==> src/rtl/mlp_pkg.sv <==
// Shared widths, fixed-point types and FSM encoding for the
// single-neuron MLP core.
package mlp_pkg;

  localparam int M  = 3;
  localparam int N  = 3;
  localparam int QM = 3;
  localparam int QN = 5;
  localparam int WM = 3;
  localparam int WN = 5;

  localparam int DW = QM + QN;
  localparam int PW = 2 * DW;
  localparam int AW = 2 * QM + WM + QN + WN;

  localparam int NW = (N > 1) ? $clog2(N) : 1;
  localparam int LW = (M > 2) ? $clog2(M - 1) : 1;

  typedef logic signed [DW-1:0] data_t;
  typedef logic signed [PW-1:0] prod_t;
  typedef logic signed [AW-1:0] acc_t;

  typedef enum logic [1:0] {
    S_IDLE,
    S_MAC,
    S_ACT,
    S_DONE
  } state_t;

endpackage

==> src/rtl/mlp_mac_unit.sv <==
// Single MAC: multiply-accumulate, bias add, activation, floor and
// saturate. Optional ReLU when MLP_RELU_EN is defined.
module mlp_mac_unit
  import mlp_pkg::*;
(
  input  logic  clk,
  input  logic  nrst,
  input  logic  clr,
  input  logic  en,
  input  data_t a,
  input  data_t wt,
  input  data_t bias,
  output data_t result
);

  localparam int FW = AW - WN;

  prod_t prod;
  prod_t prod_sh;
  acc_t  acc;
  acc_t  prod_ext;
  acc_t  bias_ext;
  acc_t  sum;
  acc_t  act;
  logic  [FW-1:0] flr;
  logic  [FW-DW:0] hi;
  logic  ovf;

  assign prod     = PW'(a) * PW'(wt);
  assign prod_sh  = prod >>> (QN - WN);
  assign prod_ext = {{(AW-PW){prod_sh[PW-1]}}, prod_sh};
  assign bias_ext = {{(AW-DW-WN){bias[DW-1]}}, bias, {WN{1'b0}}};
  assign sum      = acc + bias_ext;

  // Activation, floor to QN fraction bits, then clamp to data range
  always_comb begin
`ifdef MLP_RELU_EN
    act = sum[AW-1] ? '0 : sum;
`else
    act = sum;
`endif
    flr = act[AW-1:WN];
    hi  = flr[FW-1:DW-1];
    ovf = !(&hi) && (|hi);
    if (ovf)
      result = {flr[FW-1], {(DW-1){~flr[FW-1]}}};
    else
      result = flr[DW-1:0];
  end

  // Accumulator: cleared per neuron, one product added per MAC cycle
  always_ff @(posedge clk) begin
    if (!nrst)
      acc <= '0;
    else if (clr)
      acc <= '0;
    else if (en)
      acc <= acc + prod_ext;
  end

endmodule

==> src/rtl/mlp_one_neuron.sv <==
// Time-multiplexed MLP: one MAC walks layers/neurons/inputs.
// Build with MLP_RELU_EN defined for ReLU activation.
module mlp_one_neuron
  import mlp_pkg::*;
(
  input  logic  clk,
  input  logic  nrst,
  input  logic  init,
  input  logic  initial_flag,
  input  logic  weight_flag,
  input  data_t x [N],
  input  data_t w [M-1][N][N],
  input  data_t b [M-1][N],
  output data_t outputs [N]
);

  localparam logic [NW-1:0] NLAST = NW'(N - 1);
  localparam logic [LW-1:0] LLAST = LW'(M - 2);
  localparam logic          OBANK = 1'((M - 2) % 2);

  state_t state;
  state_t nstate;

  logic [LW-1:0] lyr;
  logic [NW-1:0] nrn;
  logic [NW-1:0] inp;

  data_t xs [N];
  data_t ws [M-1][N][N];
  data_t bs [M-1][N];
  data_t lbuf [2][N];

  data_t opa;
  data_t opw;
  data_t opb;
  data_t res;

  logic mac_en;
  logic act_we;
  logic out_we;
  logic acc_clr;

  // State register
  always_ff @(posedge clk) begin
    if (!nrst)
      state <= S_IDLE;
    else
      state <= nstate;
  end

  // Next state; init restarts from any state
  always_comb begin
    nstate = state;
    if (init)
      nstate = S_MAC;
    else
      unique case (state)
        S_IDLE: nstate = S_IDLE;
        S_MAC:  nstate = (inp == NLAST) ? S_ACT : S_MAC;
        S_ACT:  nstate = (nrn == NLAST && lyr == LLAST) ? S_DONE : S_MAC;
        S_DONE: nstate = S_IDLE;
      endcase
  end

  // Datapath strobes decoded from state
  always_comb begin
    mac_en  = (state == S_MAC)  && !init;
    act_we  = (state == S_ACT)  && !init;
    out_we  = (state == S_DONE) && !init;
    acc_clr = init || (state == S_ACT);
  end

  // Layer / neuron / input counters
  always_ff @(posedge clk) begin
    if (!nrst || init) begin
      lyr <= '0;
      nrn <= '0;
      inp <= '0;
    end else if (mac_en) begin
      inp <= (inp == NLAST) ? '0 : inp + NW'(1);
    end else if (act_we) begin
      if (nrn == NLAST) begin
        nrn <= '0;
        if (lyr != LLAST)
          lyr <= lyr + LW'(1);
      end else begin
        nrn <= nrn + NW'(1);
      end
    end
  end

  // Input and parameter stores, loaded by their flags
  always_ff @(posedge clk) begin
    if (!nrst) begin
      xs <= '{default: '0};
      ws <= '{default: '0};
      bs <= '{default: '0};
    end else begin
      if (initial_flag)
        xs <= x;
      if (weight_flag) begin
        ws <= w;
        bs <= b;
      end
    end
  end

  // Operand select: layer 0 from x, later layers from previous bank
  always_comb begin
    opa = (lyr == '0) ? xs[inp] : lbuf[~lyr[0]][inp];
    opw = ws[lyr][nrn][inp];
    opb = bs[lyr][nrn];
  end

  mlp_mac_unit u_mac (
    .clk    (clk),
    .nrst   (nrst),
    .clr    (acc_clr),
    .en     (mac_en),
    .a      (opa),
    .wt     (opw),
    .bias   (opb),
    .result (res)
  );

  // Ping-pong layer buffers and held output register
  always_ff @(posedge clk) begin
    if (!nrst) begin
      lbuf    <= '{default: '0};
      outputs <= '{default: '0};
    end else begin
      if (act_we)
        lbuf[lyr[0]][nrn] <= res;
      if (out_we)
        outputs <= lbuf[OBANK];
    end
  end

endmodule

==> config.mk <==
export PLATFORM = ihp-sg13g2
export DESIGN_NAME = mlp_one_neuron
export DESIGN_NICKNAME = d
export VERILOG_FILES = /design/src/rtl/mlp_pkg.sv /design/src/rtl/mlp_mac_unit.sv /design/src/rtl/mlp_one_neuron.sv
export SDC_FILE = /design/constraint.sdc
export NUM_CORES = 1
export LEC_CHECK = 0
export CAP_MARGIN = 40
export CORE_MARGIN = 18
export CORE_UTILIZATION = 64
export CTS_CLUSTER_DIAMETER = 120
export DETAILED_ROUTE_END_ITERATION = 6
export DONT_BUFFER_PORTS = 1
export MAX_ROUTING_LAYER = Metal4
export PLACE_DENSITY_LB_ADDON = 0.25
export SLEW_MARGIN = 25
export SYNTH_ARGS = -nofsm -noshare
export SYNTH_HDL_FRONTEND = slang
export SYNTH_HIERARCHICAL = 1
export SYNTH_SLANG_ARGS = --single-unit
==> constraint.sdc <==
create_clock -name clk -period 4.6 [get_ports clk]
set_input_delay 1.15 -clock clk [delete_from_list [all_inputs] [get_ports clk]]
set_output_delay 1.15 -clock clk [all_outputs]
set_load 0.05 [all_outputs]
==> flow_summary.html, run 1 <==
<table>
<tr><th>Metric</th><th>Value</th></tr>
<tr><th colspan="2">Status</th></tr>
<tr><td>Run status</td><td>completed</td></tr>
<tr><th colspan="2">Timing</th></tr>
<tr><td>Portion of the clock cycle consumed by the worst path in the final layout</td><td>0.982</td></tr>
<tr><td>Final setup vio count</td><td>0</td></tr>
<tr><td>Pins over their fanout limit</td><td>0</td></tr>
<tr><td>Slew at the pin with the worst max-slew slack</td><td>0.905 ns</td></tr>
<tr><td>Final number of max-transition violations</td><td>0</td></tr>
<tr><td>Fin Hold WS</td><td>0.361 ns</td></tr>
<tr><td>Maximum clock frequency</td><td>221 MHz</td></tr>
<tr><td>Minimum clock period</td><td>4.52 ns</td></tr>
<tr><td>Max-slew headroom at the worst pin</td><td>0.639</td></tr>
<tr><td>Final hold violation count</td><td>0</td></tr>
<tr><td>Worst setup skew after layout</td><td>0.0239 ns</td></tr>
<tr><td>Final worst setup slack</td><td>0.0843 ns</td></tr>
<tr><td>Unrepaired setup endpoints after global routing</td><td>true</td></tr>
<tr><th colspan="2">Floorplan</th></tr>
<tr><td>Core area</td><td>0.0590 mm^2</td></tr>
<tr><td>Vert. Die Dim</td><td>281 um</td></tr>
<tr><td>Initial standard-cell utilization of the core</td><td>0.649</td></tr>
<tr><td>Row cnt</td><td>64</td></tr>
<tr><td>Die Footprint</td><td>0.0787 mm^2</td></tr>
<tr><td>Number of well taps</td><td>0</td></tr>
<tr><td>DIE WIDTH</td><td>281 um</td></tr>
<tr><td>Boundary Pins</td><td>245</td></tr>
<tr><th colspan="2">Drt</th></tr>
<tr><td>Number of nets still failing antenna checks after routing</td><td>0</td></tr>
<tr><td>Vias per inst</td><td>6.46</td></tr>
<tr><td>Count of unresolved DRC violations after routing</td><td>0</td></tr>
<tr><td>Number of DRC violations after detailed-routing iteration 0</td><td>1,241</td></tr>
<tr><td>Total detailed-routing wirelength</td><td>79,300 um</td></tr>
<tr><td>Number of optimization iterations in the first detailed-route pass</td><td>5</td></tr>
<tr><td>Via Count</td><td>16,800</td></tr>
<tr><td>Avg WL per Cell</td><td>30.5 um</td></tr>
<tr><th colspan="2">Yosys</th></tr>
<tr><td>Sequential element share of the synthesized area</td><td>0.402</td></tr>
<tr><td>Flop and latch count out of synthesis</td><td>314</td></tr>
<tr><td>Largest cells by area after synthesis</td><td>sg13g2_dfrbpq_1, sg13g2_mux2_1, sg13g2_and2_1</td></tr>
<tr><td>Post-Synthesis Cells</td><td>2,286</td></tr>
<tr><td>Most common flop cell mapped by yosys</td><td>sg13g2_dfrbpq_1</td></tr>
<tr><td>Warnings, synthesis</td><td>4</td></tr>
<tr><td>Proportion of netlist area held by the largest area contributor</td><td>0.402</td></tr>
<tr><td>Library cell occupying the most area in the post-synthesis netlist</td><td>sg13g2_dfrbpq_1</td></tr>
<tr><td>Avg Synthesized Cell Area</td><td>16.7 um^2</td></tr>
<tr><td>Number of library cell types mapped by synthesis</td><td>41</td></tr>
<tr><td>Synthesized cell area</td><td>0.0383 mm^2</td></tr>
<tr><th colspan="2">Clocking</th></tr>
<tr><td>CTS Root Buffer Type</td><td>sg13g2_buf_8</td></tr>
<tr><td>Clock network latency to the later pin of the worst-skew pair</td><td>0.32 ns</td></tr>
<tr><td>Post-CTS Hold Buffers</td><td>0</td></tr>
<tr><td>Buffer levels on the longest clock path</td><td>3</td></tr>
<tr><td>Number of clock sinks seen by CTS</td><td>314</td></tr>
<tr><td>TritonCTS buffer count</td><td>49</td></tr>
<tr><td>Clock transition time at the flip-flop clock pins of the worst setup and hold paths</td><td>0.03 ns</td></tr>
<tr><td>H-tree depth</td><td>3</td></tr>
<tr><td>Post-CTS setup buffer count</td><td>0</td></tr>
<tr><td>Post_cts resized</td><td>0</td></tr>
<tr><td>Clock tree from TritonCTS</td><td>done</td></tr>
<tr><th colspan="2">Place</th></tr>
<tr><td>PortBufs</td><td>0</td></tr>
<tr><td>Worst setup timing slack at the placement stage</td><td>0.0514 ns</td></tr>
<tr><td>Final weighted congestion in routability-driven placement</td><td>0.714</td></tr>
<tr><td>Half-perimeter wire length of the detailed placement result</td><td>61,700 um</td></tr>
<tr><th colspan="2">Worst setup path</th></tr>
<tr><td>Endpoint of the worst-slack reg-to-reg timing path</td><td>u_mac/acc[18]</td></tr>
<tr><td>End point of the critical path</td><td>u_mac/acc[18]</td></tr>
<tr><td>Maximum fanout along the worst path</td><td>8</td></tr>
<tr><td>Worst setup path category</td><td>reg -&gt; reg</td></tr>
<tr><td>Endpoint class of the critical path</td><td>flip-flop</td></tr>
<tr><td>CP startpoint</td><td>lyr</td></tr>
<tr><td>Worst reg2reg path depth</td><td>24</td></tr>
<tr><td>Arr. time, crit path</td><td>4.70 ns</td></tr>
<tr><td>FF-to-FF Start</td><td>lyr</td></tr>
<tr><td>Data required time of the critical path</td><td>4.79 ns</td></tr>
<tr><td>Worst setup slack for register-to-register paths</td><td>0.08 ns</td></tr>
<tr><td>Setup crit start kind</td><td>flip-flop</td></tr>
<tr><th colspan="2">Global routing</th></tr>
<tr><td>Wire length of the first global-routing pass</td><td>119,000 um</td></tr>
<tr><td>Overall track demand over capacity in global routing</td><td>0.178</td></tr>
<tr><td>Number of antenna violations at the first check in global routing</td><td>0</td></tr>
<tr><td>Maximum number of pins on one net before global-route repair</td><td>293</td></tr>
<tr><td>Number of global-route vias before repair</td><td>16,600</td></tr>
<tr><td>GR Overflow Total</td><td>0</td></tr>
<tr><th colspan="2">Cells and area</th></tr>
<tr><td>Ant diodes</td><td>0</td></tr>
<tr><td># nets final</td><td>2,816</td></tr>
<tr><td>Layout-stage area growth over the synthesis result</td><td>9.16%</td></tr>
<tr><td>Most frequent standard cell in the layout excluding fill and tap cells</td><td>sg13g2_mux2_1</td></tr>
<tr><td>Fraction of final layout cells sized beyond drive strength 1</td><td>0.0397</td></tr>
<tr><td>Commonest cells after routing, fill and taps aside</td><td>sg13g2_mux2_1, sg13g2_and2_1, sg13g2_dfrbpq_1, sg13g2_tiehi, sg13g2_o21ai_1</td></tr>
<tr><th colspan="2">Power</th></tr>
<tr><td>Leakage power summed over all cells</td><td>1330 nW</td></tr>
<tr><td>Worst voltage drop across the vdd grid</td><td>3.00 mV</td></tr>
<tr><td>PwrDens</td><td>167 mW/mm^2</td></tr>
<tr><td>Total Power Consumption</td><td>6.96 mW</td></tr>
<tr><th colspan="2">Worst hold path</th></tr>
<tr><td>Path category of the worst min-delay check</td><td>reg -&gt; reg</td></tr>
<tr><td>HP Start</td><td>u_mac/acc[1]</td></tr>
<tr><th colspan="2">Flow run</th></tr>
<tr><td>Reported max-cap violation count</td><td>0</td></tr>
</table>
## final cells by class
| cell class | count | area (um^2) |
|---|---|---|
| clock buffer | 50 | 2050 |
| clock inverter | 2 | 12.7 |
| fill | 2651 | 17200 |
| inverter | 37 | 207 |
| multi-input combinational | 1733 | 20700 |
| sequential | 314 | 15400 |
| tie | 314 | 2280 |
| timing repair buffer | 146 | 1170 |
## flip-flops by register name, summed over array words and instances (netlist names)
| name | flops |
|---|---|
| ws | 144 |
| xs | 24 |
| bs | 48 |
| lyr | 1 |
| inp | 2 |
| u_mac/acc | 19 |
| nrn | 2 |
| state | 2 |
| outputs | 24 |
| lbuf | 48 |
## per-stage QoR
step | setup TNS [ns] | util | instance area (um^2) | cells
after floorplan | 0 | - | 40500 | 2598
after global placement | 0 | 0.671 | 39600 | 2534
after detailed placement | 0 | 0.671 | 39600 | 2534
after CTS | 0 | 0.706 | 41700 | 2586
after global routing | -0.444 | 0.708 | 41800 | 2596
final | 0 | 0.708 | 41800 | 2596
## layer usage
metal,global-route usage,wire (um)
Metal3,0.204,34600
Metal2,0.315,39900
Metal4,0.00981,4840
Metal5,-,0
## kinds of logic after synthesis
family,Yosys count,share of synthesized area
flops,314,0.402
buf+inv,237,0.0575
simple gates,775,0.180
mux,383,0.186
other cells,2,0.000379
xor+xnor,175,0.0664
compound gates,400,0.108
## Yosys cell counts, types with 3 or more instances
master and count:
sg13g2_inv_2 3, sg13g2_buf_1 100, sg13g2_or3_1 9, sg13g2_buf_4 21, sg13g2_nor2b_1 29, sg13g2_nor3_1 29, sg13g2_a21o_1 35, sg13g2_nand4_1 21
sg13g2_nor2_1 93, sg13g2_and4_1 8, sg13g2_or2_1 21, sg13g2_nand2_1 133, sg13g2_mux4_1 8, sg13g2_nor2b_2 5, sg13g2_a22oi_1 85, sg13g2_xnor2_1 130
sg13g2_nand2b_1 22, sg13g2_nand3_1 35, sg13g2_nor4_2 4, sg13g2_inv_1 34, sg13g2_nand3b_1 6, sg13g2_buf_2 65, sg13g2_buf_8 12, sg13g2_xor2_1 45
sg13g2_a21oi_1 94, sg13g2_nor2_2 4, sg13g2_nand2_2 4, sg13g2_dfrbpq_1 314, sg13g2_o21ai_1 146, sg13g2_and3_1 5, sg13g2_mux2_1 375, sg13g2_nor4_1 11
sg13g2_and2_1 331, sg13g2_a221oi_1 38
## worst min path at each step
stage,endpoint,cells after the start
3_5_place_dp,u_mac/acc[2],2
2_1_floorplan,u_mac/acc[2],2
5_1_grt,u_mac/acc[1],2
3_3_place_gp,u_mac/acc[2],2
6_report,u_mac/acc[1],2
4_1_cts,u_mac/acc[2],2
## critical path, stage by stage (launching register included)
cell and delay [ns]:
sg13g2_dfrbpq_1 0.20, sg13g2_buf_2 0.18, sg13g2_buf_2 0.19, sg13g2_mux2_1 0.20, sg13g2_a22oi_1 0.09, sg13g2_a21o_1 0.15, sg13g2_o21ai_1 0.44, sg13g2_buf_4 0.27
sg13g2_or2_1 0.17, sg13g2_a21oi_1 0.13, sg13g2_o21ai_1 0.21, sg13g2_nand3_1 0.16, sg13g2_and4_1 0.13, sg13g2_o21ai_1 0.20, sg13g2_and2_1 0.16, sg13g2_xor2_1 0.17
sg13g2_mux2_1 0.19, sg13g2_or4_1 0.17, sg13g2_a21o_1 0.14, sg13g2_a21oi_2 0.09, sg13g2_a21oi_2 0.10, sg13g2_o21ai_1 0.22, sg13g2_a22oi_1 0.11, sg13g2_mux2_1 0.16
sg13g2_mux2_1 0.15
## power breakdown
part / internal [mW] / switching [mW]
Combinational: 0.392 / 0.462
Clock: 1.42 / 0.809
Sequential: 3.83 / 0.0473
Power figures use the tool's default switching activity.
==> run 2: changes to the inputs <==
- SYNTH_HIERARCHICAL: 1 -> default
==> run 2 against run 1 <==
  * Non-clock buffer count grew 37
  * Sequential share of layout area shrank 0.15 points
  * Critical path depth grew 5
  * Setup slack gained 0.083 ns
  * Total power shrank 1.2%
  * Utilization is essentially flat
  * Die area grew 0.55%
  * Clock skew shrank 0.0097 ns
  * Sequential power is essentially flat
  * Combinational power shrank 10%
  * Clock-buffer cell count is the same
  * Maximum frequency grew 1.9%
  * Highest routed layer unchanged
==> flow_summary.html, run 2 <==
<table>
<tr><th>Metric</th><th>Value</th></tr>
<tr><th colspan="2">Yosys</th></tr>
<tr><td>Library cell occupying the most area in the post-synthesis netlist</td><td>sg13g2_dfrbpq_1</td></tr>
<tr><td>Count leader, synth</td><td>sg13g2_and2_1</td></tr>
<tr><td>Synthesized cell area</td><td>0.0385 mm^2</td></tr>
<tr><td>Warnings, synthesis</td><td>1</td></tr>
<tr><td>Largest cells by area after synthesis</td><td>sg13g2_dfrbpq_1, sg13g2_mux2_1, sg13g2_and2_1</td></tr>
<tr><td>Number of library cell types mapped by synthesis</td><td>41</td></tr>
<tr><td>Proportion of netlist area held by the largest area contributor</td><td>0.399</td></tr>
<tr><td>Flop and latch count out of synthesis</td><td>314</td></tr>
<tr><td>Post-Synthesis Cells</td><td>2,389</td></tr>
<tr><td>Top cells by instance count after synthesis</td><td>sg13g2_and2_1, sg13g2_mux2_1, sg13g2_dfrbpq_1</td></tr>
<tr><td>Sequential element share of the synthesized area</td><td>0.399</td></tr>
<tr><td>Avg Synthesized Cell Area</td><td>16.1 um^2</td></tr>
<tr><td>Most common flop cell mapped by yosys</td><td>sg13g2_dfrbpq_1</td></tr>
<tr><th colspan="2">Worst setup path</th></tr>
<tr><td>Worst reg2reg path depth</td><td>29</td></tr>
<tr><td>Slowest cell on the critical path</td><td>sg13g2_o21ai_1</td></tr>
<tr><td>Arr. time, crit path</td><td>4.63 ns</td></tr>
<tr><td>Worst setup slack for register-to-register paths</td><td>0.17 ns</td></tr>
<tr><td>CP startpoint</td><td>nrn[0]</td></tr>
<tr><td>Endpoint of the worst-slack reg-to-reg timing path</td><td>u_mac.acc[18]</td></tr>
<tr><td>Critical path's largest stage delay</td><td>0.26 ns</td></tr>
<tr><td>Worst setup path category</td><td>reg -&gt; reg</td></tr>
<tr><td>Data required time of the critical path</td><td>4.80 ns</td></tr>
<tr><td>Setup crit start kind</td><td>flip-flop</td></tr>
<tr><td>FF-to-FF Start</td><td>nrn[0]</td></tr>
<tr><td>Maximum fanout along the worst path</td><td>8</td></tr>
<tr><td>Endpoint class of the critical path</td><td>flip-flop</td></tr>
<tr><th colspan="2">Floorplan</th></tr>
<tr><td>DIE WIDTH</td><td>281 um</td></tr>
<tr><td>Core area</td><td>0.0592 mm^2</td></tr>
<tr><td>Initial standard-cell utilization of the core</td><td>0.650</td></tr>
<tr><td>Number of well taps</td><td>0</td></tr>
<tr><td>Vert. Die Dim</td><td>281 um</td></tr>
<tr><td>Row cnt</td><td>64</td></tr>
<tr><td>Boundary Pins</td><td>245</td></tr>
<tr><td>Die Footprint</td><td>0.0791 mm^2</td></tr>
<tr><th colspan="2">Clocking</th></tr>
<tr><td>CTS Root Buffer Type</td><td>sg13g2_buf_8</td></tr>
<tr><td>H-tree depth</td><td>3</td></tr>
<tr><td>Clock network latency to the later pin of the worst-skew pair</td><td>0.32 ns</td></tr>
<tr><td>Clock transition time at the flip-flop clock pins of the worst setup and hold paths</td><td>0.03 ns</td></tr>
<tr><td>Clock tree from TritonCTS</td><td>done</td></tr>
<tr><td>TritonCTS buffer count</td><td>49</td></tr>
<tr><td>Number of clock sinks seen by CTS</td><td>314</td></tr>
<tr><td>Buffer levels on the longest clock path</td><td>3</td></tr>
<tr><th colspan="2">Drt</th></tr>
<tr><td>Count of unresolved DRC violations after routing</td><td>0</td></tr>
<tr><td>Via Count</td><td>17,300</td></tr>
<tr><td>Avg WL per Cell</td><td>29.9 um</td></tr>
<tr><td>Total detailed-routing wirelength</td><td>80,500 um</td></tr>
<tr><td>Number of optimization iterations in the first detailed-route pass</td><td>5</td></tr>
<tr><td>Vias per inst</td><td>6.41</td></tr>
<tr><td>Number of nets still failing antenna checks after routing</td><td>0</td></tr>
<tr><td>Number of DRC violations after detailed-routing iteration 0</td><td>1,553</td></tr>
<tr><th colspan="2">Cells and area</th></tr>
<tr><td>Number of flip-flops in the largest register</td><td>144</td></tr>
<tr><td>Ant diodes</td><td>0</td></tr>
<tr><td>Fraction of final layout cells sized beyond drive strength 1</td><td>0.0431</td></tr>
<tr><td>Fillcell total</td><td>2,676</td></tr>
<tr><td>Register bank with the most flops</td><td>ws</td></tr>
<tr><td>Commonest cells after routing, fill and taps aside</td><td>sg13g2_and2_1, sg13g2_mux2_1, sg13g2_tiehi</td></tr>
<tr><td>Layout-stage area growth over the synthesis result</td><td>8.92%</td></tr>
<tr><td>Largest registers ranked by flip-flop count</td><td>ws x144, bs x48, lbuf x48</td></tr>
<tr><td># nets final</td><td>2,913</td></tr>
<tr><td>Final standard cell utilization of the core</td><td>0.708</td></tr>
<tr><td>Most frequent standard cell in the layout excluding fill and tap cells</td><td>sg13g2_and2_1</td></tr>
<tr><th colspan="2">Timing</th></tr>
<tr><td>Final hold violation count</td><td>0</td></tr>
<tr><td>Minimum clock period</td><td>4.43 ns</td></tr>
<tr><td>Final setup vio count</td><td>0</td></tr>
<tr><td>Maximum clock frequency</td><td>226 MHz</td></tr>
<tr><td>Total Neg Setup Slack</td><td>0 ns</td></tr>
<tr><td>Final number of max-transition violations</td><td>0</td></tr>
<tr><td>Pins over their fanout limit</td><td>0</td></tr>
<tr><td>Worst setup skew after layout</td><td>0.0143 ns</td></tr>
<tr><td>Max-slew headroom at the worst pin</td><td>0.685</td></tr>
<tr><td>Portion of the clock cycle consumed by the worst path in the final layout</td><td>0.964</td></tr>
<tr><td>Slew at the pin with the worst max-slew slack</td><td>0.791 ns</td></tr>
<tr><td>Unrepaired setup endpoints after global routing</td><td>true</td></tr>
<tr><th colspan="2">Flow run</th></tr>
<tr><td>Reported max-cap violation count</td><td>0</td></tr>
<tr><th colspan="2">Global routing</th></tr>
<tr><td>Overall track demand over capacity in global routing</td><td>0.178</td></tr>
<tr><td>Number of global-route vias before repair</td><td>16,500</td></tr>
<tr><td>Maximum number of pins on one net before global-route repair</td><td>291</td></tr>
<tr><td>GR Overflow Total</td><td>0</td></tr>
<tr><td>Number of antenna violations at the first check in global routing</td><td>0</td></tr>
<tr><td>Wire length of the first global-routing pass</td><td>120,000 um</td></tr>
<tr><th colspan="2">Worst hold path</th></tr>
<tr><td>HP Start</td><td>u_mac.acc[8]</td></tr>
<tr><td>Worst hold path stage count</td><td>2</td></tr>
<tr><td>Worst hold endpoint</td><td>u_mac.acc[8]</td></tr>
<tr><td>Path category of the worst min-delay check</td><td>reg -&gt; reg</td></tr>
<tr><th colspan="2">Power</th></tr>
<tr><td>Combinational Power Share</td><td>0.111</td></tr>
<tr><td>Net switching share of the total power</td><td>0.184</td></tr>
<tr><td>Flop pwr share</td><td>0.564</td></tr>
<tr><td>Cell Int Power</td><td>5.61 mW</td></tr>
<tr><td>Leakage power summed over all cells</td><td>1340 nW</td></tr>
<tr><td>PwrDens</td><td>164 mW/mm^2</td></tr>
<tr><td>Clock network power share</td><td>0.325</td></tr>
<tr><td>Worst voltage drop across the vdd grid</td><td>2.36 mV</td></tr>
<tr><td>Net switching power</td><td>1.26 mW</td></tr>
<tr><th colspan="2">Place</th></tr>
<tr><td>Half-perimeter wire length of the detailed placement result</td><td>63,000 um</td></tr>
<tr><td>Final weighted congestion in routability-driven placement</td><td>0.714</td></tr>
<tr><td>PortBufs</td><td>0</td></tr>
<tr><th colspan="2">Status</th></tr>
<tr><td>Run status</td><td>completed</td></tr>
</table>
run 2: changes by cell type in the layout (fill, tap and decap cells not counted), moves of 6 or more:
cell,change
sg13g2_a21oi_1,+43
sg13g2_xnor2_1,+22
sg13g2_mux2_1,-50
sg13g2_a22oi_1,-23
sg13g2_nor3_1,-8
sg13g2_a21oi_2,+7
sg13g2_xor2_1,-10
sg13g2_buf_2,+10
sg13g2_nor2_1,+81
sg13g2_nand2b_1,+27
sg13g2_buf_1,+32
sg13g2_buf_4,-6
sg13g2_nor2b_1,-8
run 2: metal layers:
layer   GRT usage  vias to the layer above  wire (um)
Metal3      0.189                      814      33600
Metal1          -                     8627          -
Metal4    0.00720                        0       5470
Metal2      0.333                     7819      41500
Metal5          -                        -          0
run 2: power groups by stage:
| stage | logic (mW) | registers (mW) | clock network (mW) |
|---|---|---|---|
| floorplan | 0.659 | 3.88 | 0 |
| global placement | 0.707 | 3.90 | 0 |
| detailed placement | 0.730 | 3.91 | 0 |
| CTS | 0.737 | 3.88 | 2.24 |
| global route | 0.840 | 3.88 | 2.34 |
| finish | 0.766 | 3.88 | 2.24 |
run 2: kinds of logic after synthesis:
logic type | Yosys count | synth area share
compound gates | 421 | 0.111
mux | 330 | 0.158
simple gates | 856 | 0.193
other cells | 1 | 0.000188
flops | 314 | 0.399
buf+inv | 280 | 0.0677
xor+xnor | 187 | 0.0705
run 2: worst max-delay path: cells and delay by family, from the launching register on:
| family | cells | cell delay, ns |
|---|---|---|
| xor+xnor | 2 | 0.21 |
| simple gates | 8 | 1.14 |
| compound gates | 13 | 1.82 |
| flops | 1 | 0.23 |
| mux | 1 | 0.22 |
| buf+inv | 5 | 0.68 |
run 2: stage by stage:
stage	hold slack (ns)	total power, mW	area, um^2	cells	setup slack (ns)
4_1_cts	0.332	6.85	41600	2655	0.0791
2_1_floorplan	0.290	4.54	40800	2702	0.740
3_5_place_dp	0.323	4.64	39500	2604	0.0829
6_report	0.335	6.88	42000	2692	0.167
3_3_place_gp	0.317	4.61	39500	2604	0.177
5_1_grt	0.360	7.06	42000	2692	-0.135
run 2: worst max path at each step:
stage | end | slack [ns]
floorplan | u_mac.acc[18] | 0.74
global placement | u_mac.acc[18] | 0.18
detailed placement | u_mac.acc[18] | 0.08
CTS | u_mac.acc[18] | 0.08
global route | u_mac.acc[18] | -0.13
finish | u_mac.acc[18] | 0.17
run 2: area by class of cell:
type,instances,area (um^2),share of cell area
multi-input combinational,1794,20600,0.490
sequential,314,15400,0.367
tie,314,2280,0.0543
clock buffer,50,2070,0.0494
timing repair buffer,183,1430,0.0341
inverter,36,212,0.00506
clock inverter,1,5.44,0.000130
run 2: timing repair:
item                                    in CTS  in global routing
endpoints found under the setup margin       0                 47
gates resized for setup                      0                 16
setup buffers                                0                 37
hold endpoints to repair                     0                  0
hold buffers                                 0                  0
